### src/rtl/seven_seg_pkg.sv
// seven_seg_pkg: segment patterns, blank pattern and scan FSM states for seven_seg_scan.
package seven_seg_pkg;
  localparam logic [6:0] SEG_OFF = 7'b0000000;
  // Active-high {a,b,c,d,e,f,g} for hex digits 0..F
  localparam logic [6:0] SEG_LUT [16] = '{
    7'b1111110, 7'b0110000, 7'b1101101, 7'b1111001,
    7'b0110011, 7'b1011011, 7'b1011111, 7'b1110000,
    7'b1111111, 7'b1111011, 7'b1110111, 7'b0011111,
    7'b1001110, 7'b0111101, 7'b1001111, 7'b1000111
  };
  typedef enum logic {GUARD, SHOW} state_t;
endpackage

### src/rtl/hex_to_seg7.sv
// hex_to_seg7: combinational hex nibble to active-high seven-segment pattern.
module hex_to_seg7 (
  input  logic [3:0] i_hex,
  output logic [6:0] o_seg
);
  import seven_seg_pkg::*;
  assign o_seg = SEG_LUT[i_hex];
endmodule

### src/rtl/seven_seg_scan.sv
// seven_seg_scan: multiplexed N-digit seven-segment driver with frame-aligned updates and guard time.
// Define SEVEN_SEG_LZ_BLANK_EN to enable leading-zero suppression.
module seven_seg_scan #(
  parameter int NUM_DIGITS       = 4,
  parameter int SCAN_DIV         = 100000,
  parameter int GUARD_CYCLES     = 2,
  parameter int SEG_ACTIVE_LOW   = 0,
  parameter int DIGIT_ACTIVE_LOW = 0
) (
  input  logic                    clk,
  input  logic                    rst,
  input  logic [4*NUM_DIGITS-1:0] value,
  input  logic [NUM_DIGITS-1:0]   dp_in,
  input  logic [NUM_DIGITS-1:0]   blank_in,
  input  logic                    load,
  output logic [6:0]              seg,
  output logic                    dp,
  output logic [NUM_DIGITS-1:0]   digit,
  output logic                    frame_done
);
  import seven_seg_pkg::*;
  localparam int CW = $clog2(SCAN_DIV);
  localparam int IW = NUM_DIGITS > 1 ? $clog2(NUM_DIGITS) : 1;
  localparam logic [6:0] SEG_POL = {7{SEG_ACTIVE_LOW != 0}};
  localparam logic DP_POL = SEG_ACTIVE_LOW != 0;
  localparam logic [NUM_DIGITS-1:0] DIG_POL = {NUM_DIGITS{DIGIT_ACTIVE_LOW != 0}};
  localparam state_t RST_STATE = GUARD_CYCLES > 0 ? GUARD : SHOW;
  logic [CW-1:0]           r_cnt;
  logic [IW-1:0]           r_idx;
  state_t                  r_state;
  logic [4*NUM_DIGITS-1:0] r_pend_val, r_act_val;
  logic [NUM_DIGITS-1:0]   r_pend_dp, r_act_dp, r_pend_blank, r_act_blank, r_lz;
  logic [6:0]              r_seg;
  logic                    r_dp, r_fd;
  logic [NUM_DIGITS-1:0]   r_digit;
  logic                    w_slot_end, w_wrap, w_show, w_blank, w_run;
  logic [CW-1:0]           w_cnt_nxt;
  logic [IW-1:0]           w_idx_nxt;
  state_t                  w_state_nxt;
  logic [4*NUM_DIGITS-1:0] w_val_nxt;
  logic [NUM_DIGITS-1:0]   w_dp_nxt, w_blank_nxt, w_lz, w_onehot;
  logic [3:0]              w_nib;
  logic [6:0]              w_hex_seg, w_seg_nxt;
  logic                    w_dp_out_nxt;
  logic [NUM_DIGITS-1:0]   w_digit_nxt;
  hex_to_seg7 u_dec (.i_hex(w_nib), .o_seg(w_hex_seg));
  always_ff @(posedge clk) begin
    if (rst) begin
      r_cnt   <= '0;
      r_idx   <= '0;
      r_state <= RST_STATE;
    end else begin
      r_cnt   <= w_cnt_nxt;
      r_idx   <= w_idx_nxt;
      r_state <= w_state_nxt;
    end
  end
  always_comb begin
    w_slot_end   = r_cnt == CW'(SCAN_DIV - 1);
    w_wrap       = w_slot_end && (r_idx == IW'(NUM_DIGITS - 1));
    w_cnt_nxt    = w_slot_end ? '0 : r_cnt + CW'(1);
    w_idx_nxt    = !w_slot_end ? r_idx : (w_wrap ? '0 : r_idx + IW'(1));
    w_state_nxt  = (w_cnt_nxt < CW'(GUARD_CYCLES)) ? GUARD : SHOW;
    w_show       = r_state == SHOW;
    w_nib        = r_act_val[{r_idx, 2'b00} +: 4];
    w_blank      = r_act_blank[r_idx] | r_lz[r_idx];
    w_onehot     = NUM_DIGITS'(1) << r_idx;
    w_seg_nxt    = (w_show && !w_blank) ? w_hex_seg : SEG_OFF;
    w_dp_out_nxt = w_show && !w_blank && r_act_dp[r_idx];
    w_digit_nxt  = w_show ? w_onehot : '0;
    // A load on the wrap cycle bypasses pending so it lands in the very next frame
    w_val_nxt    = load ? value : r_pend_val;
    w_dp_nxt     = load ? dp_in : r_pend_dp;
    w_blank_nxt  = load ? blank_in : r_pend_blank;
  end
  always_comb begin
    w_lz  = '0;
    w_run = 1'b1;
`ifdef SEVEN_SEG_LZ_BLANK_EN
    for (int i = NUM_DIGITS - 1; i > 0; i--) begin
      w_run   = w_run && (w_val_nxt[4*i +: 4] == 4'h0) && !w_dp_nxt[i];
      w_lz[i] = w_run;
    end
`endif
  end
  always_ff @(posedge clk) begin
    if (rst) begin
      r_pend_val   <= '0;
      r_pend_dp    <= '0;
      r_pend_blank <= '0;
      r_act_val    <= '0;
      r_act_dp     <= '0;
      r_act_blank  <= '0;
      r_lz         <= '0;
      r_seg        <= SEG_OFF ^ SEG_POL;
      r_dp         <= DP_POL;
      r_digit      <= DIG_POL;
      r_fd         <= 1'b0;
    end else begin
      if (load) begin
        r_pend_val   <= value;
        r_pend_dp    <= dp_in;
        r_pend_blank <= blank_in;
      end
      if (w_wrap) begin
        r_act_val   <= w_val_nxt;
        r_act_dp    <= w_dp_nxt;
        r_act_blank <= w_blank_nxt;
        r_lz        <= w_lz;
      end
      r_seg   <= w_seg_nxt ^ SEG_POL;
      r_dp    <= w_dp_out_nxt ^ DP_POL;
      r_digit <= w_digit_nxt ^ DIG_POL;
      r_fd    <= w_wrap;
    end
  end
  assign seg        = r_seg;
  assign dp         = r_dp;
  assign digit      = r_digit;
  assign frame_done = r_fd;
endmodule

### config.mk
export PLATFORM = ihp-sg13g2
export DESIGN_NAME = seven_seg_scan
export DESIGN_NICKNAME = d
export VERILOG_FILES = /design/src/rtl/seven_seg_pkg.sv /design/src/rtl/hex_to_seg7.sv /design/src/rtl/seven_seg_scan.sv
export SDC_FILE = /design/constraint.sdc
export NUM_CORES = 1
export LEC_CHECK = 0
export BUFFER_PORTS_ARGS = -buffer_cell sg13g2_buf_2
export CAP_MARGIN = 20
export CORE_MARGIN = 20
export CORE_UTILIZATION = 50
export CTS_CLUSTER_DIAMETER = 100
export DETAILED_ROUTE_END_ITERATION = 10
export GPL_ROUTABILITY_DRIVEN = 0
export GPL_TIMING_DRIVEN = 0
export PLACE_DENSITY_LB_ADDON = 0.25
export SYNTH_ARGS = -nofsm -noshare
export SYNTH_HDL_FRONTEND = slang
export SYNTH_SLANG_ARGS = --single-unit
export TNS_END_PERCENT = 50
### constraint.sdc
create_clock -name clk -period 1.9 [get_ports clk]
set_input_delay 0.095 -clock clk [delete_from_list [all_inputs] [get_ports clk]]
set_output_delay 0.095 -clock clk [all_outputs]
set_load 0.02 [all_outputs]
==> results.cfg, run 1 <==
[routing]
post_drt_antenna_nets = 0
finalWirelength_mm = 12.6
drc_viols = 0
vias_per_cell = 5.37
average_detailed_routed_wire_length_per_instance_um = 21.5
drt_iter0_markers = 161
drt_first_pass_iters = 5
via_count = 3144

[power]
p_leak_nw = 323
part_of_the_power_in_the_clock_network_pct = 30.7
switching_share_pct = 15.5
peakVddDrop_v = 0.00789
finalPower_mw = 3.66
p_comb_share_pct = 4.7
power.density_cell_area_nw_per_um2 = 412
p_int_mw = 3.10
share_seq_of_total_power_pct = 64.6
p_sw_uw = 569

[floorplan]
num_io_pins = 40
die-width_um = 158
taps = 0
core_sq_um = 13300
rows = 30
initial_standard_cell_utilization_of_the_core_pct = 52.1
dieArea_sq_um = 24900
fp.dieH_um = 158

[clock_tree]
cts.repair.resized = 0
worst_setup_hold_path_clk_slew_ns = 0.03
cts-htree-levels = 4
cts_tree = built
clkSinkCount = 81
worst_skew_pair.late_latency_ns = 0.34
clk_path_buf_depth = 2
cts_root_buf = sg13g2_buf_4
post-cts-setup-buffers = 0
numCtsBuffers = 17

[synthesis]
yosys.area_share.simple_pct = 17.0
ys_warn_count = 1
synth_compound_area_share_pct = 12.4
synth_top_cell_area_share_pct = 57.1
muxShareOfSynthArea_pct = 4.36
synth_seq_cells = 81
post_synth_main_area_contributors = sg13g2_dfrbpq_1 57%, sg13g2_a21oi_1 9.9%, sg13g2_nand2_1 4.2%
synth_area_leader_cell = sg13g2_dfrbpq_1
post_synth_num_cell_types = 33
postSynthAreaPerCell_sq_um = 17.8
synth_xor_area_share_pct = 3.76
synth_comb_area_leader = simple AND/OR/NAND/NOR gates
commonest_register_cell_after_synthesis = sg13g2_dfrbpq_1
share_of_the_yosys_chip_area_belonging_to_registers_pct = 57.1
postSynthCellCount = 391
cell_area_after_technology_mapping_sq_um = 6950

[run]
cap_violations = 0

[sta]
period_minus_slack_ns = 1.68
fin_setup_tns_ns = 0
slew_headroom_pct = 86.5
tightest_slew_ns = 0.339
grt_setup_unrepaired = false
worst_clock_skew_ns = 0.00251
maxSlewViolCount = 0
fanout_violations = 1
fin_crit_sh_pct = 88.6
fmax_mhz = 594
endpoints_failing_hold = 0
report.final.setup_viol = 0

[cells_and_area]
post-route-util_pct = 66.7
final_cell_area_sq_um = 8900
layout-area-overhead-vs-synth_pct = 27.9
n_antenna_cell = 0
layout_common_cells = 81 x sg13g2_dfrbpq_1, 81 x sg13g2_tiehi, 76 x sg13g2_a21oi_1
finish.net_count = 599
fraction_of_layout_instances_using_a_drive_strength_above_1_pct = 11.3
final_cell_count_no_fill = 585

[placement]
detailedPlacementHpwl_mm = 9.30
numPortBuffers = 37
placed_inst_area_sq_um = 8010
placed_cells = 528

[global_routing]
grt_pass1_wl_mm = 20.2
first_global_vias = 3215
grt_antenna_before_repair = 0
grt-ovfl-total = 0
grt_start_max_net_pins = 17
grt_use_total_pct = 7.27

[setup_path]
cp-start-kind = flip-flop
cp.required_ns = 2.11
cp_data_arrival_time_ns = 1.90
worstPathMaxFanout = 8
timing.setup.critical_path_class = flip-flop to flip-flop
timing.critical_path.to_type = flip-flop

[run_status]
run_status = finished, violations left
failed_checks = max-fanout violations

[hold_path]
class_of_the_most_critical_hold_timing_path = input pin to flip-flop
-- flip-flops by register name, summed over array words and instances (netlist names) --
name / count
digit: 4
dp: 1
frame_done: 1
r_act_blank: 4
r_act_dp: 4
r_act_val: 16
r_cnt: 17
r_idx: 2
r_pend_blank: 4
r_pend_dp: 4
r_pend_val: 16
r_state: 1
seg: 7
-- what timing repair did --
item | CTS | global route
hold endpoints to repair | 24 | 0
hold buffers | 25 | 0
setup endpoints to repair | 0 | 0
-- cells in the mapped netlist, drive strengths merged (6+ instances only) --
master / n
a21oi: 76
buf: 24
dfrbpq: 81
inv: 31
mux4: 6
nand2: 41
nand2b: 31
nand3: 8
nor2: 27
o21ai: 7
xnor2: 11
xor2: 7
-- critical path, cell delays in order, from the launching register on --
cell	delay (ns)
sg13g2_dfrbpq_1	0.25
sg13g2_nand4_1	0.27
sg13g2_nor2_1	0.29
sg13g2_nand4_1	0.16
sg13g2_buf_2	0.15
sg13g2_buf_4	0.09
sg13g2_buf_1	0.15
sg13g2_a21oi_1	0.15
sg13g2_a21oi_1	0.05
-- metrics by stage --
stage / setup WS (ns) / hold WS (ns)
2_1_floorplan: 0.666 / 0.216
3_3_place_gp: 0.413 / 0.277
3_5_place_dp: 0.228 / 0.280
4_1_cts: 0.213 / 0.0197
5_1_grt: 0.0219 / 0.0185
6_report: 0.216 / 0.0270
-- power groups by stage --
stage / combinational (mW) / clock, mW / sequential, mW
after floorplan: 0.0801 / 0 / 2.39
after global placement: 0.130 / 0 / 2.39
after detailed placement: 0.138 / 0 / 2.39
after CTS: 0.170 / 1.14 / 2.37
after global routing: 0.194 / 1.21 / 2.37
final: 0.174 / 1.12 / 2.37
-- path summary, 6_finish.rpt --
check | startpoint | end | slack, ns | depth (start not counted)
max reg2reg | r_cnt[0] | r_act_val[4] | 0.22 | 8
min reg2reg | r_act_dp[0] | r_act_dp[0] | 0.29 | 2
min | rst | r_pend_blank[3] | 0.03 | 2
max | r_cnt[0] | r_act_val[4] | 0.22 | 8
-- area by class of cell --
type	instances	area, sq um
multi-input combinational	254	2610
sequential	81	3970
fill	663	4440
timing repair buffer	82	889
clock inverter	15	81.6
tie	81	588
buffer	24	198
inverter	31	169
clock buffer	17	392
-- routing by layer --
layer	up-vias	wire, um	share of wire, %	track usage, %
Metal1	1671	-	-	-
Metal2	1387	6730	54	19.0
Metal3	86	5280	42	10.9
Metal4	0	555	4.4	0.0931
Metal5	-	0	0	0
-- kinds of logic (layout without fill, tap and decap cells) --
group                     after synthesis  count (layout)
muxes                                  10              10
DFF                                    81              81
and+or+nand+nor                       135             135
other                                   1              81
AOI/OAI and AO/OA                      91              91
buffers and inverters                  55             169
xor gates and xnor gates               18              18
Note: power is estimated with default switching activity, not from simulation.
==> run 2, diff against run 1 <==
Settings changed: CELL_PAD_IN_SITES_DETAIL_PLACEMENT from default to 1, CELL_PAD_IN_SITES_GLOBAL_PLACEMENT from default to 2, CORE_UTILIZATION 50 to 43.
==> run 2 against run 1 <==
Effect of this change: the flow still finishes with violations (max-fanout violations); utilization shrank 8.5 points; fmax is 4.8% higher; flip-flop and latch count is the same; global-route usage shrank 0.57 points; sequential power about the same.
==> results.cfg, run 2 (synthesis gave the netlist of run 1 again) <==
[run_status]
failed_checks = max-fanout violations
run_status = finished, violations left

[cells_and_area]
final_cell_area_sq_um = 8920
layout-area-overhead-vs-synth_pct = 28.3
largest_register_ffs = 17
final_cell_count_no_fill = 587
finish.net_count = 601
reg_top3 = r_cnt x17, r_act_val x16, r_pend_val x16
fraction_of_layout_instances_using_a_drive_strength_above_1_pct = 11.6
registers.top_by_ff_count = r_cnt
layout_common_cells = 81 x sg13g2_dfrbpq_1, 81 x sg13g2_tiehi, 76 x sg13g2_a21oi_1
post-route-util_pct = 58.2
n_antenna_cell = 0

[hold_path]
class_of_the_most_critical_hold_timing_path = input pin to flip-flop
hold_path_depth = 3
worst_hold_startpoint = load

[floorplan]
die-width_um = 167
num_io_pins = 40
core_sq_um = 15300
rows = 32
initial_standard_cell_utilization_of_the_core_pct = 45.4
taps = 0
fp.dieH_um = 167
dieArea_sq_um = 27900

[sta]
fin_setup_tns_ns = 0
grt_setup_unrepaired = false
slew_headroom_pct = 85.5
worst_clock_skew_ns = 0.00623
endpoints_failing_hold = 0
setup_slack_ns = 0.293
report.final.setup_viol = 0
fin_crit_sh_pct = 84.6
tightest_slew_ns = 0.362
holdWs_ns = 0.0354
fmax_mhz = 622
maxSlewViolCount = 0
fanout_violations = 1
period_minus_slack_ns = 1.61

[clock_tree]
cts-htree-levels = 4
worst_skew_pair.late_latency_ns = 0.33
worst_setup_hold_path_clk_slew_ns = 0.03
cts_root_buf = sg13g2_buf_4
numCtsBuffers = 17
clkSinkCount = 81
clk_path_buf_depth = 2
cts_tree = built

[global_routing]
grt_start_max_net_pins = 17
grt-ovfl-total = 0
grt_use_total_pct = 6.70
grt_antenna_before_repair = 0
grt_pass1_wl_mm = 21.7
first_global_vias = 3345

[routing]
post_drt_antenna_nets = 0
average_detailed_routed_wire_length_per_instance_um = 22.4
drt_iter0_markers = 104
vias_per_cell = 5.21
drt_first_pass_iters = 4
drc_viols = 0
via_count = 3056
finalWirelength_mm = 13.2

[power]
p_int_mw = 3.09
finalPower_mw = 3.67
p_sw_uw = 570
share_seq_of_total_power_pct = 64.6
p_comb_share_pct = 4.8
switching_share_pct = 15.6
p_leak_nw = 389
part_of_the_power_in_the_clock_network_pct = 30.7
peakVddDrop_v = 0.00704
power.density_cell_area_nw_per_um2 = 411

[run]
cap_violations = 0

[placement]
detailedPlacementHpwl_mm = 10.1
placed_cells = 528
place_ws_ns = 0.0964
placed_inst_area_sq_um = 8010
numPortBuffers = 37

[setup_path]
timing.critical_path.to_type = flip-flop
reg2regPathDepth = 8
r2r_start = r_cnt[5]
worstPathMaxFanout = 8
crit_path_start = r_cnt[5]
timing.setup.critical_path_class = flip-flop to flip-flop
cp-start-kind = flip-flop
cp_data_arrival_time_ns = 1.82
cp.required_ns = 2.11
==> run 2: cell types whose count changed in the layout (fill, tap and decap cells not counted), sizes merged <==
cell  delta
buf      +2
==> run 2: repair_timing <==
action / in CTS / in global routing
setup buffers: 0 / 2
resized for setup: 0 / 1
setup endpoints to repair: 0 / 16
endpoints found under the hold margin: 24 / 0
hold buffers: 25 / 0
==> run 2: cell type report <==
cell class,instances,area (sq um)
Inverter,31,169
Multi-Input combinational cell,254,2610
Sequential cell,81,3970
Buffer,24,198
Fill cell,1014,6410
Clock inverter,15,81.6
Timing Repair Buffer,84,911
Tie cell,81,588
Clock buffer,17,392
==> run 2: path summary, 6_finish.rpt <==
kind / end / slack, ns
max: r_act_val[12] / 0.29
min: r_pend_blank[3] / 0.04
max reg2reg: r_act_val[12] / 0.29
min reg2reg: r_act_dp[3] / 0.29
==> run 2: routing by layer <==
layer   GRT usage [%]  wire length (um)  vias to the layer above
Metal4              0               141                        0
Metal1              -                 -                     1686
Metal2           17.0              7420                     1348
Metal5              0                 0                        -
Metal3           10.6              5590                       22
==> run 2: worst max-delay path, cell delays in order (launching register included) <==
cell and delay (ns):
sg13g2_dfrbpq_1 0.22, sg13g2_or4_1 0.28, sg13g2_nor4_2 0.23, sg13g2_nand4_1 0.15
sg13g2_buf_2 0.16, sg13g2_buf_4 0.10, sg13g2_buf_1 0.15, sg13g2_a21oi_1 0.15
sg13g2_a21oi_1 0.05
==> run 2: power groups by stage <==
stage | sequential (mW) | combinational [mW] | clock [mW]
after floorplan | 2.39 | 0.0801 | 0
after CTS | 2.37 | 0.173 | 1.16
after detailed placement | 2.39 | 0.142 | 0
after global placement | 2.39 | 0.132 | 0
final | 2.37 | 0.174 | 1.12
after global routing | 2.37 | 0.197 | 1.22
